$ cat src/rtl/cpu_pkg.sv
// Shared CPU types and constants.
// Used by fetch and decode stages.
package cpu_pkg;

    localparam int XLEN = 32;
    localparam logic [XLEN-1:0] RESET_VECTOR = 32'h0000_0000;
    localparam logic [XLEN-1:0] PC_STEP = 32'd4;

    typedef struct packed {
        logic [XLEN-1:0] instr;
        logic [XLEN-1:0] pc;
    } fetch_entry_t;

endpackage

$ cat src/rtl/fetch_fifo.sv
// Instruction buffer between fetch and decode.
// Flush drops every entry; reset also zeroes storage.
module fetch_fifo
    import cpu_pkg::*;
#(
    parameter int DEPTH = 2
) (
    input  logic                   clock,
    input  logic                   reset,
    input  logic                   flush,
    input  logic                   push,
    input  fetch_entry_t           din,
    input  logic                   pop,
    output fetch_entry_t           head,
    output logic [$clog2(DEPTH):0] count
);

    localparam int AW = $clog2(DEPTH);

    fetch_entry_t   mem [DEPTH];
    logic [AW-1:0]  rd_ptr;
    logic [AW-1:0]  wr_ptr;
    logic [AW:0]    cnt;

    always_ff @(posedge clock) begin
        if (reset) begin
            mem    <= '{default: '0};
            rd_ptr <= '0;
            wr_ptr <= '0;
            cnt    <= '0;
        end else if (flush) begin
            rd_ptr <= '0;
            wr_ptr <= '0;
            cnt    <= '0;
        end else begin
            if (push) begin
                mem[wr_ptr] <= din;
                wr_ptr      <= wr_ptr + 1'b1;
            end
            if (pop) begin
                rd_ptr <= rd_ptr + 1'b1;
            end
            cnt <= cnt + {{AW{1'b0}}, push} - {{AW{1'b0}}, pop};
        end
    end

    assign head  = mem[rd_ptr];
    assign count = cnt;

endmodule

$ cat src/rtl/fetch_unit.sv
// Fetch stage: PC sequencing, credit-based issue to RAM,
// and a small buffer presented to decode via valid/ready.
module fetch_unit
    import cpu_pkg::*;
#(
    parameter logic [XLEN-1:0] RESET_PC = RESET_VECTOR,
    parameter logic [XLEN-1:0] PC_STEP  = cpu_pkg::PC_STEP,
    parameter int              DEPTH    = 2
) (
    input  logic            clock,
    input  logic            reset,
    output logic [XLEN-1:0] pc_addr,
    input  logic [XLEN-1:0] pc_q,
    input  logic            redirect,
    input  logic [XLEN-1:0] redirect_pc,
    output logic            instr_valid,
    input  logic            instr_ready,
    output logic [XLEN-1:0] instr,
    output logic [XLEN-1:0] instr_pc
);

    localparam int CW = $clog2(DEPTH) + 1;
    localparam logic [CW:0] DEPTH_C = (CW + 1)'(DEPTH);

    logic [XLEN-1:0] fetch_pc;
    logic [XLEN-1:0] req_pc;
    logic            req_v;
    logic            pop;
    logic            issue;
    logic [CW:0]     credit;
    logic [CW-1:0]   count;
    fetch_entry_t    head;
    fetch_entry_t    cap;

    assign pop = instr_valid & instr_ready & ~redirect;

    // Entries already buffered plus the one in flight must fit.
    assign credit = {1'b0, count} + {{CW{1'b0}}, req_v}
                  - {{CW{1'b0}}, pop};
    assign issue  = ~redirect & (credit < DEPTH_C);

    always_ff @(posedge clock) begin
        if (reset) begin
            fetch_pc <= RESET_PC;
            req_pc   <= '0;
            req_v    <= 1'b0;
        end else if (redirect) begin
            fetch_pc <= {redirect_pc[XLEN-1:2], 2'b00};
            req_v    <= 1'b0;
        end else if (issue) begin
            req_v    <= 1'b1;
            req_pc   <= fetch_pc;
            fetch_pc <= fetch_pc + PC_STEP;
        end else begin
            req_v    <= 1'b0;
        end
    end

    assign cap.instr = pc_q;
    assign cap.pc    = req_pc;

    fetch_fifo #(
        .DEPTH (DEPTH)
    ) u_fifo (
        .clock (clock),
        .reset (reset),
        .flush (redirect),
        .push  (req_v),
        .din   (cap),
        .pop   (pop),
        .head  (head),
        .count (count)
    );

    assign pc_addr     = fetch_pc;
    assign instr_valid = (count != '0);
    assign instr       = head.instr;
    assign instr_pc    = head.pc;

endmodule

$ cat config.mk
export PLATFORM = asap7
export DESIGN_NAME = fetch_unit
export DESIGN_NICKNAME = d
export VERILOG_FILES = /design/src/rtl/cpu_pkg.sv /design/src/rtl/fetch_fifo.sv /design/src/rtl/fetch_unit.sv
export SDC_FILE = /design/constraint.sdc
export NUM_CORES = 1
export LEC_CHECK = 0
export BUFFER_PORTS_ARGS = -buffer_cell BUFx2_ASAP7_75t_R
export CORE_MARGIN = 1
export CORE_UTILIZATION = 60
export CORNER = TC
export DETAILED_ROUTE_END_ITERATION = 12
export PLACE_DENSITY = 0.85
export SETUP_SLACK_MARGIN = 2.0
export SLEW_MARGIN = 20
export SYNTH_ARGS = -nofsm -noshare
export SYNTH_HDL_FRONTEND = slang
export SYNTH_HIERARCHICAL = 1
export SYNTH_MINIMUM_KEEP_SIZE = 0
export SYNTH_SLANG_ARGS = --single-unit
$ cat constraint.sdc
# times in ps, capacitances in fF
create_clock -name clock -period 490 [get_ports clock]
set_clock_uncertainty 5 [all_clocks]
set_input_delay 98 -clock clock [delete_from_list [all_inputs] [get_ports clock]]
set_output_delay 98 -clock clock [all_outputs]
set_load 1 [all_outputs]
$ cat asap7_excerpts/config.mk
# Some lines of asap7/config.mk
# The design's config.mk overrides what is set with ?=.
export DONT_USE_CELLS          = *x1p*_ASAP7* *xp*_ASAP7*
export DONT_USE_CELLS          += SDF* ICG*
export MIN_ROUTING_LAYER       ?= M2
export MIN_CLK_ROUTING_LAYER   ?= M4
export MAX_ROUTING_LAYER       ?= M7
$ cat asap7_excerpts/tech.lef
# Some lines of asap7/lef/asap7_tech_1x_201209.lef
LAYER M2
  TYPE ROUTING ;
  DIRECTION HORIZONTAL ;
  WIDTH 0.018 ;
  PITCH 0.045 0.036 ;
END M2
LAYER M3
  TYPE ROUTING ;
  DIRECTION VERTICAL ;
  PITCH 0.036 ;
  WIDTH 0.018 ;
END M3
LAYER M4
  TYPE ROUTING ;
  DIRECTION HORIZONTAL ;
  PITCH 0.048 ;
  WIDTH 0.024 ;
END M4
LAYER M5
  TYPE ROUTING ;
  DIRECTION VERTICAL ;
  PITCH 0.048 ;
  WIDTH 0.024 ;
END M5
LAYER M6
  TYPE ROUTING ;
  DIRECTION HORIZONTAL ;
  PITCH 0.064 ;
  WIDTH 0.032 ;
END M6
LAYER M7
  TYPE ROUTING ;
  DIRECTION VERTICAL ;
  PITCH 0.064 ;
  WIDTH 0.032 ;
  TYPE ROUTING ;
  DIRECTION VERTICAL ;
END M7
# Some lines of asap7/lef/asap7sc7p5t_28_R_1x_220121a.lef
SITE asap7sc7p5t
  CLASS CORE ;
  SIZE 0.054 BY 0.270 ;
END asap7sc7p5t
$ cat asap7_excerpts/setRC.tcl
# Some lines of asap7/setRC.tcl
# Resistance in kohm and capacitance in fF, per um of wire. Final timing uses extracted values instead.
set_layer_rc -layer M2 -resistance 4.62311E-02 -capacitance 1.84542E-01
set_layer_rc -layer M3 -resistance 3.63251E-02 -capacitance 1.53955E-01
set_layer_rc -layer M4 -resistance 2.03083E-02 -capacitance 1.89434E-01
set_layer_rc -layer M5 -resistance 1.93005E-02 -capacitance 1.71593E-01
set_layer_rc -layer M6 -resistance 1.18619E-02 -capacitance 1.76146E-01
set_layer_rc -layer M7 -resistance 1.25311E-02 -capacitance 1.47030E-01
set_wire_rc -signal -resistance 3.23151E-02 -capacitance 1.73323E-01
set_wire_rc -clock -resistance 5.13971E-02 -capacitance 1.44549E-01
$ cat asap7_excerpts/cells.lib
/* Parts of the Liberty data used for synthesis and timing (excerpt, values as in the source).
   Cells: for some kinds of gate, the type with the most instances after synthesis (run 1). It also
   covers part of the worst setup path after layout (run 1). Delay tables are given for some arcs of
   that path. Of an arc's conditions, only those that set its delay on the path are kept. Units and
   nominal conditions, the same in each file, are given once. Everything else is left out. */
/* asap7/lib/NLDM/asap7sc7p5t_INVBUF_RVT_TT_nldm_220122.lib.gz */
library (asap7sc7p5t_INVBUF_RVT_TT_nldm_211120) {
  delay_model : table_lookup;
  capacitive_load_unit (1,ff);
  leakage_power_unit : "1pW";
  time_unit : "1ps";
  voltage_unit : "1V";
  nom_temperature : 25;
  nom_voltage : 0.7;
  operating_conditions (PVT_0P7V_25C) {
    process : 1;
    temperature : 25;
    voltage : 0.7;
  }
  lu_table_template (delay_template_7x7_x1) {
    variable_1 : input_net_transition;
    variable_2 : total_output_net_capacitance;
  }
  cell (BUFx10_ASAP7_75t_R) {
    area : 0.20412;
    pin (Y) {
      direction : output;
      function : "A";
      timing () {
        related_pin : "A";
        timing_sense : positive_unate;
        timing_type : combinational;
        cell_fall (delay_template_7x7_x1) {
          index_1 ("5, 10, 20, 40, 80, 160, 320");
          index_2 ("5.76, 11.52, 23.04, 46.08, 92.16, 184.32, 368.64");
          values ( \
            "21.6777, 24.6511, 29.5356, 38.0035, 53.8344, 84.8502, 146.617", \
            "23.5471, 26.4885, 31.3623, 39.8417, 55.6574, 86.6947, 148.462", \
            "27.1776, 30.1376, 35.0221, 43.5095, 59.3371, 90.3602, 152.135", \
            "34.1834, 37.1681, 42.0433, 50.4936, 66.3514, 97.2964, 159.043", \
            "44.8089, 48.0645, 53.2207, 61.8474, 77.7196, 108.656, 170.195", \
            "59.4761, 63.0703, 68.6556, 77.7016, 93.6286, 124.613, 186.242", \
            "79.2877, 83.3689, 89.6327, 99.3516, 115.726, 146.59, 208.137" \
          );
        }
      }
    }
    pin (A) {
      direction : input;
      capacitance : 1.20694;
    }
  }
  cell (INVx1_ASAP7_75t_R) {
    area : 0.04374;
    leakage_power () {
      value : 51.1588;
    }
    pin (Y) {
      direction : output;
      function : "!A";
    }
    pin (A) {
      direction : input;
      capacitance : 0.619928;
    }
  }
}
/* asap7/lib/NLDM/asap7sc7p5t_OA_RVT_TT_nldm_211120.lib.gz */
library (asap7sc7p5t_OA_RVT_TT_nldm_211120) {
  lu_table_template (delay_template_7x7_x1) {
    variable_1 : input_net_transition;
    variable_2 : total_output_net_capacitance;
  }
  cell (OA211x2_ASAP7_75t_R) {
    area : 0.11664;
    leakage_power () {
      value : 158.446;
    }
    pin (Y) {
      direction : output;
      function : "(A1 * B * C) + (A2 * B * C)";
    }
    pin (A1) {
      direction : input;
      capacitance : 0.488092;
    }
    pin (A2) {
      direction : input;
      capacitance : 0.516908;
    }
    pin (B) {
      direction : input;
      capacitance : 0.393812;
    }
    pin (C) {
      direction : input;
      capacitance : 0.404454;
    }
  }
  cell (OA21x2_ASAP7_75t_R) {
    area : 0.10206;
    pin (Y) {
      direction : output;
      function : "(A1 * B) + (A2 * B)";
      timing () {
        related_pin : "B";
        timing_sense : positive_unate;
        timing_type : combinational;
        when : "(A1 * !A2)";
        cell_rise (delay_template_7x7_x1) {
          index_1 ("5, 10, 20, 40, 80, 160, 320");
          index_2 ("1.44, 2.88, 5.76, 11.52, 23.04, 46.08, 92.16");
          values ( \
            "21.7928, 25.4705, 31.8497, 43.6419, 66.6094, 112.272, 203.448", \
            "22.9436, 26.6196, 33.0126, 44.8115, 67.7867, 113.45, 204.626", \
            "25.2324, 28.9025, 35.2839, 47.0827, 70.0692, 115.737, 206.917", \
            "29.2952, 33.0099, 39.4472, 51.2875, 74.2873, 119.955, 211.137", \
            "35.3927, 39.2085, 45.718, 57.6294, 80.7269, 126.425, 217.599", \
            "43.9124, 47.909, 54.5765, 66.5786, 89.7647, 135.739, 226.766", \
            "55.1543, 59.5648, 66.5564, 78.8002, 101.9, 147.681, 239.123" \
          );
        }
      }
    }
    pin (A1) {
      direction : input;
      capacitance : 0.554684;
    }
    pin (A2) {
      direction : input;
      capacitance : 0.584891;
    }
    pin (B) {
      direction : input;
      capacitance : 0.572654;
    }
  }
}
/* asap7/lib/NLDM/asap7sc7p5t_SEQ_RVT_TT_nldm_220123.lib */
library (asap7sc7p5t_SEQ_RVT_TT_nldm_220123) {
  lu_table_template (delay_template_7x7) {
    variable_1 : input_net_transition;
    variable_2 : total_output_net_capacitance;
  }
  cell (DFFHQNx1_ASAP7_75t_R) {
    area : 0.2916;
    leakage_power () {
      value : 229.737;
    }
    pin (QN) {
      direction : output;
      function : "IQN";
    }
    pin (CLK) {
      direction : input;
      capacitance : 0.474736;
    }
    pin (D) {
      direction : input;
      capacitance : 0.558822;
    }
    ff (IQN,IQNN) {
      clocked_on : "CLK";
      next_state : "!D";
    }
  }
  cell (DFFHQNx3_ASAP7_75t_R) {
    area : 0.32076;
    pin (QN) {
      direction : output;
      function : "IQN";
      timing () {
        related_pin : "CLK";
        timing_sense : non_unate;
        timing_type : rising_edge;
        cell_fall (delay_template_7x7) {
          index_1 ("5, 10, 20, 40, 80, 160, 320");
          index_2 ("1.44, 2.88, 5.76, 11.52, 23.04, 46.08, 92.16");
          values ( \
            "65.6319, 70.5697, 78.444, 90.3344, 107.964, 136.985, 189.177", \
            "67.3921, 72.3184, 80.1993, 92.085, 109.699, 138.738, 190.93", \
            "70.7172, 75.6469, 83.527, 95.4134, 113.024, 142.064, 194.257", \
            "76.4094, 81.3386, 89.2178, 101.099, 118.714, 147.756, 199.949", \
            "84.2538, 89.1599, 97.0258, 108.901, 126.564, 155.562, 207.782", \
            "94.5852, 99.5327, 107.415, 119.269, 136.922, 165.946, 218.141", \
            "108.38, 113.31, 121.181, 133.074, 150.678, 179.752, 231.911" \
          );
        }
      }
    }
    pin (CLK) {
      direction : input;
      capacitance : 0.475262;
    }
    pin (D) {
      direction : input;
      capacitance : 0.55868;
    }
    ff (IQN,IQNN) {
      clocked_on : "CLK";
      next_state : "!D";
    }
  }
}
/* asap7/lib/NLDM/asap7sc7p5t_SIMPLE_RVT_TT_nldm_211120.lib.gz */
library (asap7sc7p5t_SIMPLE_RVT_TT_nldm_211120) {
  cell (NAND2x1_ASAP7_75t_R) {
    area : 0.08748;
    leakage_power () {
      value : 91.2355;
    }
    pin (Y) {
      direction : output;
      function : "(!A) + (!B)";
    }
    pin (A) {
      direction : input;
      capacitance : 0.990183;
    }
    pin (B) {
      direction : input;
      capacitance : 0.990331;
    }
  }
}
# After elaboration in Yosys (flattened, before gate mapping)

Index checks and enable logic that the tools add are counted.

Bits in registers: 197
Input port bits: 68
Output and inout bits: 97

Add/subtract/negate cells: 7
$lt $le $gt $ge: 4
Mux-type cells: 9
Bitwise operators: 6
Reduce and logical (&&, ||, !) cells: 6

Operator list:

| kind                                               | count |
|---|---|
| 2-to-1 mux 64 bit                                  | 4 |
| bitwise mux 128 bit                                | 1 |
| demux 64 bit (select 1 bit)                        | 1 |
| 2-to-1 mux 32 bit                                  | 2 |
| adder 32 x 3 -> 32 bit, second input constant      | 1 |
| >= comparator 2 bit, second input constant         | 2 |
| NOT 1 -> 2 bit                                     | 2 |
| AND reduction 2 bit                                | 2 |
| nonzero test 2 bit                                 | 2 |
| adder 2 x 1 -> 3 bit                               | 1 |
| AND 1 bit                                          | 3 |
| < comparator 3 x 2 -> 1 bit, second input constant | 1 |
| subtractor 3 x 1 -> 3 bit                          | 1 |
| adder 1 bit, second input constant                 | 2 |
| adder 2 x 1 -> 2 bit                               | 1 |
| < comparator 2 x 1 -> 1 bit, second input constant | 1 |
| OR reduction 2 bit                                 | 1 |
| subtractor 2 x 1 -> 2 bit                          | 1 |
| logical AND 1 bit                                  | 1 |
| 2-to-1 mux 1 bit                                   | 1 |
| NOT 1 bit                                          | 1 |

# Depth between registers and ports, before layout

Gate-level depths: netlist (run 1).

Depth in word-level cells: 8
Gate-level depth with buffers: 8
Mapped depth without buffers: 7

# Hierarchy

Netlist (run 1), hierarchy kept.

Modules (own cells, without submodules):

| module     | times used | cells each | area an instance (um^2) | sequential area each (um^2) |
|---|---|---|---|---|
| fetch_fifo | 1          | 657        | 86.911                  | 38.491 |
| fetch_unit | 1          | 371        | 46.117                  | 17.788 |

# Worst setup path before layout (run 1)

No wires, ideal clock.

Path kind: input to register
Start: input port redirect
End: register u_fifo.cnt[0] (netlist: u_fifo/count[0])
Setup time: 16.9 ps
Arrival: 313.7 ps
Data required time: 468.1 ps
Path slack: 154.3 ps
Cell stages on the path: 7
Path through: BUFx2 -> INVx1 -> BUFx2 -> AND3x1 -> XNOR2x2 -> XNOR2x2 -> AND2x2

Cells in the longest elaborated chain, start to end: 3
Elaborated cells between the ends (all ways): 4

Ends and longest elaborated chain:

| what                       | RTL line         | text |
|---|---|---|
| start: declaration         | fetch_unit.sv:14 | `input logic redirect,` |
| NOT 1 bit (no source line) | -                |  |
| AND 1 bit                  | fetch_unit.sv:35 | `assign pop = instr_valid & instr_ready & ~redirect;` |
| named net pop              | fetch_unit.sv:28 | `logic pop;` |
| subtractor 2 x 1 -> 2 bit  | fetch_fifo.sv:43 | `cnt <= cnt + {{AW{1'b0}}, push} - {{AW{1'b0}}, pop};` |
| end signal: assignment     | fetch_fifo.sv:43 |  |
| end: declaration           | fetch_fifo.sv:23 | `logic [AW:0] cnt;` |

The timed path passes the listed nets, and every way through them passes these cells.
A chain may end at the register's enable or synchronous reset.

# Worst setup path after layout (run 1)

Start: register u_fifo.rd_ptr
End: output port instr[4]

Cells in the longest elaborated chain, start to end: 4

Ends and longest elaborated chain:

| what                                                  | RTL line         | text |
|---|---|---|
| start: declaration                                    | fetch_fifo.sv:21 | `logic [AW-1:0] rd_ptr;` |
| start signal: assignment                              | fetch_fifo.sv:41 | `rd_ptr <= rd_ptr + 1'b1;` |
| NOT 1 -> 2 bit (not written as such)                  | fetch_fifo.sv:47 | `assign head = mem[rd_ptr];` |
| 2-to-1 mux 64 bit (not written as such) (3 in series) | fetch_fifo.sv:47 |  |
| end: declaration                                      | fetch_unit.sv:18 | `output logic [XLEN-1:0] instr,` |

No other way between the ends. The select of a mux whose other input is x is not followed.

# Use of the excerpt's cells after synthesis (run 1)

Instances and area:

| cell             | count | area (um^2) |
|---|---|---|
| NAND2x1          | 225   | 19.683 |
| DFFHQNx1         | 193   | 56.279 |
| OA211x2          | 171   | 19.945 |
| INVx1            | 138   | 6.036 |
| OA21x2           | 76    | 7.757 |
| other types (31) | 225   | 23.328 |
| total            | 1028  | 133.028 |

# Cell delays on the worst setup path of the routed design (run 1)

Loads are pin plus wire capacitance. Wire resistance can move a delay away from a plain table lookup.

Path kind: register to output
Launch clock arrival: 83.8 ps

Arcs:

| cell     | pins    | edges      | input wire delay (ps) | input slew (ps) | load (fF) | arc delay (ps) |
|---|---|---|---|---|---|---|
| DFFHQNx3 | CLK->QN | rise->fall | 0.0                   | 16.9            | 31.13     | 117.5 |
| BUFx10   | A->Y    | fall->fall | 8.7                   | 108.4           | 47.11     | 60.8 |
| NAND2x1  | A->Y    | fall->rise | 15.5                  | 67.5            | 0.69      | 26.5 |
| OA21x2   | B->Y    | rise->rise | 0.1                   | 25.9            | 1.27      | 25.9 |
| BUFx2    | A->Y    | rise->rise | 0.2                   | 13.0            | 1.12      | 19.2 |

Arrival: 358.2 ps
Data required time: 387.0 ps
Path slack: 28.8 ps

==> results of run 1 <==
==> worst min path at each step <==
stage	depth (start not counted)	start	to	slack (ps)
after global routing	2	reset	pc_addr[7]	22
final	2	reset	pc_addr[7]	25
after detailed placement	2	pc_addr[29]	pc_addr[29]	73
after CTS	2	reset	pc_addr[7]	23
after floorplan	2	pc_addr[29]	pc_addr[29]	71
after global placement	2	req_pc[14]	u_fifo/mem[14]	73
==> metal layers <==
layer  vias to the layer above  part of all wire [%]  wire length (um)  track usage (%)
M6                           0                     0                 0                0
M5                           0                   2.3                55             2.11
M3                         598                    44              1050             18.0
M1                        3710                     -                 -                -
M7                           -                     0                 0                0
M4                          75                    13               299             4.03
M2                        4830                    41               967             25.3
==> power groups by stage <==
stage	Combinational (uW)	Sequential, uW	Clock [uW]
floorplan	122	539	0
global placement	155	542	0
detailed placement	156	543	0
CTS	157	527	441
global route	165	527	454
finish	157	527	438
==> flip-flops by register name (all words and copies together), names as in the netlist <==
| register | flops |
|---|---|
| u_fifo/count | 2 |
| req_v | 1 |
| u_fifo/mem | 128 |
| u_fifo/wr_ptr | 1 |
| req_pc | 30 |
| pc_addr | 30 |
| u_fifo/rd_ptr | 1 |
==> cells in the mapped netlist, drive strengths merged, types with 9 or more instances <==
master and n:
AND2 9, OR4 11, INV 139, OA211 171, AO32 15, AO21 13
OAI21 9, NAND2 225, OA21 76, DFFHQN 193, BUF 81, OR3 15
AO22 18
==> logic make-up after synthesis <==
group	after synthesis
AO/OA/AOI/OAI	314
XOR/XNOR	8
buffers and inverters	220
flip-flops	193
other	1
AND/OR/NAND/NOR	292
==> final cells by class <==
| cell class | count | share of cell area [%] |
|---|---|---|
| Multi-Input combinational cell | 614 | 42.5 |
| Clock buffer | 26 | 4.04 |
| Inverter | 139 | 4.11 |
| Tap cell | 108 | 2.12 |
| Tie cell | 6 | 0.176 |
| Sequential cell | 193 | 37.8 |
| Clock inverter | 5 | 0.470 |
| Timing Repair Buffer | 170 | 8.74 |
==> stage by stage <==
step                hold WS, ps  instances  util (%)  instance area [um^2]  power, uW
CTS                        23.4       1261      68.7                   149       1120
global placement           72.6       1230      65.6                   142        697
detailed placement         73.1       1230      65.6                   142        698
floorplan                  70.7       1033         -                   133        662
global route               21.9       1261      68.7                   149       1150
finish                     25.1       1261      68.7                   149       1120
==> metrics.txt, run 1 <==
status finished, final reports clean; reg-to-reg endpoint u_fifo/mem[9]; Power Dens Cells between 7000 and 8000 nW/um^2; Post-CTS Repair Setup Buffers 0; critical path's slowest cell DFFHQNx3; grt total ovfl 0; pre-CTS setup slack 125 ps; Clk pwr share approximately 39%; die area around 290 um^2; core area 217 um^2; dominant cells by area after synthesis DFFHQNx1, OA211x2, NAND2x1; Crit path max-delay family flip-flops; Worst EP required between 300 and 400 ps; Setup crit end kind output pin; post-route worst setup slack ~29 ps; Flop pwr share between 40% and 50%; share of synthesized flip-flops with an asynchronous set or reset 0%; f_max ~2200 MHz; Routed WL per cell between 1.5 and 2 um; Yosys top cell by area DFFHQNx1; FF-to-FF Start req_v; Antenna diodes 0; drt drc 0; largest net degree at the start of global routing 129; setup repair after global routing missed its margin no; # fillers 1,132; I/O pins about 170; clock buffer depth 2; number of global-route vias before repair approximately 8,400; vias 9,213; Post-synth top flop DFFHQNx1; Hold Vio Cnt, Final 0; cell area after synthesis between 100 and 150 um^2; Final TNS setup 0 ps; CP Depth 4; synth unique cells 36; share of cells above drive strength 1 41.6%; CP Max Fanout 55; worst slew pin tran 255 ps; Worst-Skew Late Latency about 86 ps; Net Sw Power between 200 and 300 uW; ANT nets after route 0; gpl congestion around 0.54; slowest stage delay, CP between 100 and 150 ps; number of port buffers between 150 and 200; htree depth 4; top cell type's share of synthesized area between 40 and 50%; clock slew at reported path FFs 19 ps; 1st-iter DRT viols roughly 320; Post-Syn Instances between 1,000 and 1,500; Setup crit start u_fifo/rd_ptr; Compound-Gate Fraction of Synth Area a little over a quarter; Startpoint Class flip-flop; XOR/XNOR share of the synthesized area less than 1%; Simple-Gate Fraction of Synth Area 19.6%; post_cts resized 0; fin. max-slew vios 0; # hold bufs at CTS 0; Adder-Cell Fraction of Synth Area 0%; die height between 15 and 20 um; switch share between 20% and 30%; Avg Synthesized Cell Area between 0.1 and 0.15 um^2; Synth-to-Final Area Change 11.9%; Rel. slew slack roughly 20%; most common cell after layout, fill and taps aside NAND2x1; Setup crit end instr[4]; register area 56.3 um^2; routed wire length about 2400 um; CTS Sinks roughly 190; Final #Nets between 1,000 and 1,500; Detailed Routing Iterations Pass 1 4; CTS root buffer BUFx4; maxcap violations 0; TritonCTS Buffers 17; main combinational cell family by area after synthesis compound AO/OA/AOI/OAI gates; Die W roughly 17 um; CP arrival roughly 360 ps; via-per-instance ratio 7.31; global-route wire length before repair approximately 3800 um; Seq/Total Area, Yosys a little over two fifths; HPWL after DPL 1580 um; leak pwr about 0.14 uW; worst setup path class reg2out; worst vdd ir 3050 uV; reg2reg path depth 6; Total GRT Usage 10.0%; initial core utilization 61.4%; Logic pwr share between 10 and 15%; CP cell instances BUFx10, NAND2x1, OA21x2, BUFx2; CTS tree built; sum of buffers and inverters on the critical path 2; R2R Setup Slk 131 ps; fin crit share a little over nine tenths; synth warn 33; Tmin final around 460 ps; Seq cells post-synth 193; setup violators final 0; Rows 54; Pint 854 uW; area of the multi-input gates ~63 um^2; commonest cells after routing, fill and taps aside NAND2x1, DFFHQNx1, OA211x2; worst hold path class in2reg
Note: power is estimated with default switching activity, not from simulation.
==> inputs of run 2 (changes only) <==
BUFFER_PORTS_ARGS = -buffer_cell BUFx3_ASAP7_75t_R   (was -buffer_cell BUFx2_ASAP7_75t_R)
CORE_UTILIZATION = 39   (was 60)
GPL_TIMING_DRIVEN = 0   (was unset)
PLACE_DENSITY = unset   (was 0.85)
==> run 2 against run 1 <==
Effect of this change: non-clock buffer count increased by 71; count of clock-buffer cells in the layout decreased by 6; sequential cell count is the same; total power is 2.8% lower; final cell count up 7.9%; routed wire length rose by 37%; critical path depth up 1; sequential share of layout area shrank 2.0 points; largest cell class unchanged; highest routed layer unchanged.
==> metrics.txt, run 2 (same netlist as run 1, synthesis figures left out) <==
status finished, final reports clean (unchanged); die area 419 um^2 (was 285 um^2); htree depth 4 (unchanged); Rel. slew slack 76.4% (was 20.2%); drt drc 0 (unchanged); commonest cells after routing, fill and taps aside NAND2x1, DFFHQNx1, BUFx3 (was NAND2x1, DFFHQNx1, OA211x2); # hold bufs at CTS 0 (unchanged); Routed WL per cell 2.38 um (was 1.88 um); global-route wire length before repair 4860 um (was 3820 um); share of cells above drive strength 1 44.9% (was 41.6%); gpl congestion 0.555 (was 0.537); I/O pins 165 (unchanged); critical path's slowest cell DFFHQNx1 (was DFFHQNx3); Rows 68 (was 54); Worst EP required 387 ps (about the same); reg-to-reg endpoint pc_addr[26] (was u_fifo/mem[9]); Biggest register u_fifo/mem (unchanged); Final #Nets 1,280 (was 1,209); Worst-Skew Late Latency 88 ps (was 86 ps); Setup crit end kind output pin (unchanged); CTS Sinks 193 (unchanged); initial core utilization 39.3% (was 61.4%); reg2reg path depth 6 (unchanged); 1st-iter DRT viols 300 (was 315); CP Max Fanout 10 (was 55); TritonCTS Buffers 17 (unchanged); number of port buffers 160 (unchanged); clock buffer depth 2 (unchanged); Crit path max-delay family buffers and inverters (was flip-flops); post-route cell area 157 um^2 (was 149 um^2); worst vdd ir 2230 uV (was 3050 uV); maxcap violations 0 (unchanged); CP cell instances BUFx2, BUFx2, NAND2x1, OA21x2, BUFx3 (was BUFx10, NAND2x1, OA21x2, BUFx2); max FFs per register 128 (unchanged); sum of buffers and inverters on the critical path 3 (was 2); Synth-to-Final Area Change 18.0% (was 11.9%); Setup crit start u_fifo/rd_ptr (unchanged); Tmin final 397 ps (was 461 ps); CP arrival 294 ps (was 358 ps); setup repair after global routing missed its margin no (unchanged); Final TNS setup 0 ps (unchanged); setup violators final 0 (unchanged); Total GRT Usage 9.41% (was 10.0%); Area after DPL 151 um^2 (was 142 um^2); largest net degree at the start of global routing 19 (was 129); f_max 2520 MHz (was 2170 MHz); Hold Vio Cnt, Final 0 (unchanged); HPWL after DPL 2390 um (was 1580 um); WL M4 315 um (was 299 um); overall power 1090 uW (was 1120 uW); R2R Setup Slk 164 ps (was 131 ps); fin crit share 81.1% (was 94.1%); DRT M2 WL 1400 um (was 967 um); worst setup path class reg2out (unchanged); worst hold path class in2reg (unchanged); most used cell along the critical path BUFx2; worst slew pin tran 75.6 ps (was 255 ps); ANT nets after route 0 (unchanged); Startpoint Class flip-flop (unchanged); Antenna diodes 0 (unchanged); number of global-route vias before repair 8,746 (was 8,369); Power Dens Cells 6950 nW/um^2 (was 7540 nW/um^2); HP Start reset (unchanged); Post-CTS Repair Setup Buffers 0 (unchanged); Hold Path Depth 2 (unchanged); routed wire length 3240 um (was 2370 um); leak pwr 0.153 uW (was 0.137 uW); grt total ovfl 0 (unchanged); clock slew at reported path FFs 20 ps (was 19 ps); vias 9,794 (was 9,213); DR WL M3 1470 um (was 1050 um); via-per-instance ratio 7.20 (was 7.31); Die W 20.5 um (was 16.9 um); Worst Hold End pc_addr[7] (unchanged); post_cts resized 0 (unchanged); core area 338 um^2 (was 217 um^2); most common cell after layout, fill and taps aside NAND2x1 (unchanged); CTS tree built (unchanged); CTS root buffer BUFx4 (unchanged); Detailed Routing Iterations Pass 1 4 (unchanged); die height 20.5 um (was 16.9 um); FF-to-FF Start pc_addr[13] (was req_v); slowest stage delay, CP 56 ps (was 118 ps); fin. max-slew vios 0 (unchanged)
[run 2: cell count changes in the layout (fill, tap and decap cells not counted), moves of 4 or more]
cell	delta
BUFx10	-6
BUFx2	-109
BUFx3	+167
BUFx6f	+15
INVx5	+4
[run 2: worst max-delay path by stage]
stage	to	cells past startpoint
6_report	instr_pc[16]	5
5_1_grt	instr_pc[16]	5
4_1_cts	instr_pc[16]	5
3_5_place_dp	u_fifo/count[0]	8
3_3_place_gp	u_fifo/count[0]	8
2_1_floorplan	u_fifo/count[0]	7
[run 2: report_power, final]
part           internal, uW  switching, uW
Sequential              501           23.0
Clock                   192            193
Combinational           101           79.4
Total                   795            295
[run 2: layout make-up]
class                   instances  area, um^2
repair buffers                160        14.0
tie cells                       6       0.262
fillers                      1825         181
flip-flops and latches        193        56.3
plain buffers                  81        7.32
clock buffers                  20        4.13
clock inverters                12        1.57
well taps                     136        3.97
inverters                     139        6.11
multi-input cells             614        63.3
[run 2: stage by stage]
stage               hold slack [ps]  setup WS [ps]  utilization [%]  std cells
global placement               73.0           96.9             44.7       1329
global route                   13.2           76.7             46.4       1361
finish                         17.6           92.6             46.4       1361
CTS                            16.5           86.9             46.4       1361
floorplan                      70.7            154                -       1033
detailed placement             73.6           96.2             44.7       1329
[run 2: layer usage]
layer  vias to the layer above  part of all wire [%]  global-route usage (%)
M1                        3853                     -                       -
M3                         569                    45                    17.7
M4                          68                   9.7                    2.96
M5                           0                   1.8                    1.71
M7                           -                     0                       0
M6                           0                     0                       0
M2                        5304                    43                    23.6
==> inputs of run 3 (changes only) <==
clock period = 390 ps   (was 490 ps; I/O delays follow)
==> run 3 against run 2 <==
Effect of this change: hold slack worse by 12 ps; register-to-register slack worse by 100 ps; die area unchanged; largest cell class unchanged.
==> metrics.txt, run 3 (same netlist as run 1, synthesis figures left out) <==
overall power 1370 uW (was 1090 uW); Area after DPL 151 um^2 (unchanged); die height 20.5 um (unchanged); HP Start redirect_pc[7] (was reset); Biggest register u_fifo/mem (unchanged); share of cells above drive strength 1 44.9% (about the same); worst setup path class reg2out (unchanged); max FFs per register 128 (unchanged); CTS tree built (unchanged); drt drc 0 (unchanged); largest net degree at the start of global routing 19 (unchanged); fin crit share around 95%; worst slew pin tran 76.5 ps (was 75.6 ps); number of global-route vias before repair 8,751 (was 8,746); Die W 20.5 um (unchanged); vias 9,878 (was 9,794); Rows 68 (unchanged); Synth-to-Final Area Change 18.1% (was 18.0%); Tmin final 369 ps; Final TNS setup 0 ps (unchanged); Rel. slew slack 76.1% (was 76.4%); CTS Sinks 193 (unchanged); worst vdd ir 2810 uV (was 2230 uV); Total GRT Usage 9.41% (unchanged); grt total ovfl 0 (unchanged); CP arrival 286 ps (was 294 ps); worst hold path class in2reg (unchanged); Worst-Skew Late Latency 88 ps (about the same); Detailed Routing Iterations Pass 1 4 (unchanged); 1st-iter DRT viols 276 (was 300); die area 419 um^2 (unchanged); leak pwr 0.153 uW (about the same); clock slew at reported path FFs 20 ps (about the same); Startpoint Class flip-flop (unchanged); f_max 2710 MHz; Hold Vio Cnt, Final 0 (unchanged); via-per-instance ratio 7.25 (was 7.20); CTS root buffer BUFx4 (unchanged); gpl congestion 0.555 (unchanged); TritonCTS Buffers 17 (unchanged); Power Dens Cells 8730 nW/um^2 (was 6950 nW/um^2); Antenna diodes 0 (unchanged); maxcap violations 0 (unchanged); Setup crit start u_fifo/rd_ptr (unchanged); number of port buffers 160 (unchanged); setup violators final 0 (unchanged); I/O pins 165 (unchanged); Routed WL per cell 2.39 um (was 2.38 um); Setup crit end kind output pin (unchanged); fin. max-slew vios 0 (unchanged); commonest cells after routing, fill and taps aside NAND2x1, DFFHQNx1, BUFx3 (unchanged); CP Max Fanout 10 (unchanged); status finished, final reports clean (unchanged); initial core utilization 39.3% (unchanged); core area 338 um^2 (unchanged); ANT nets after route 0 (unchanged); Worst EP required 307 ps (was 387 ps); routed wire length 3250 um (was 3240 um); htree depth 4 (unchanged); setup repair after global routing missed its margin no (unchanged); global-route wire length before repair 4860 um (unchanged); HPWL after DPL 2390 um (unchanged); most common cell after layout, fill and taps aside NAND2x1 (unchanged); post-route cell area 157 um^2 (about the same); Final #Nets 1,281 (was 1,280); FF-to-FF Start pc_addr[14] (was pc_addr[13]); clock buffer depth 2 (unchanged)
==> run 3: cell count changes in the layout (fill, tap and decap cells not counted) <==
cell	previous run	this run
BUFx2	52	46
BUFx3	172	179
==> run 3: final timing paths <==
path | endpoint | slack (ps) | cells after the start
worst max register to register | pc_addr[26] | 65 | 6
worst min-delay path | pc_addr[7] | 6 | 3
worst max-delay path | instr_pc[19] | 21 | 4
worst min register to register | u_fifo/mem[14] | 70 | 2
==> run 3: per-stage QoR <==
stage / setup WS [ps] / instances / utilization [%] / hold slack, ps
after global placement: 16.9 / 1329 / 44.7 / 73.0
after floorplan: 74.3 / 1033 / - / 67.7
after detailed placement: 16.2 / 1329 / 44.7 / 73.6
after CTS: 6.86 / 1362 / 46.4 / 3.62
final: 21.4 / 1362 / 46.5 / 5.90
after global routing: 8.34 / 1362 / 46.5 / 0.147
==> run 3: power by group <==
| group | internal [uW] | total [uW] | switching [uW] |
|---|---|---|---|
| Clock | 241 | 485 | 244 |
| Sequential | 630 | 659 | 28.9 |
| Combinational | 127 | 227 | 99.8 |
==> run 3: per-layer routing <==
layer  vias up  track usage (%)  wire length, um
M1        3855                -                -
M2        5389             23.6             1410
M3         564             17.7             1470
M4          70             2.96              304
M5           0             1.71               59
M6           0                0                0
M7           -                0                0
==> run 3: timing repair <==
item | 4_1_cts | 5_1_grt
hold buffers | 1 | 0
setup endpoints to repair | 0 | 48
resized for setup | 0 | 7
hold endpoints to repair | 1 | 0
setup buffers | 0 | 0
==> run 3: layout make-up <==
class	instances	area, um^2
plain buffers	81	7.42
fillers	1823	181
clock buffers	20	4.13
clock inverters	12	1.57
well taps	136	3.97
repair buffers	161	14.1
multi-input cells	614	63.3
inverters	139	6.11
flip-flops and latches	193	56.3
tie cells	6	0.262
==> run 3: critical path, cell delays in order (launching register included) <==
cell	delay [ps]
DFFHQNx1	57
BUFx2	47
BUFx3	40
OA21x2	31
BUFx3	18
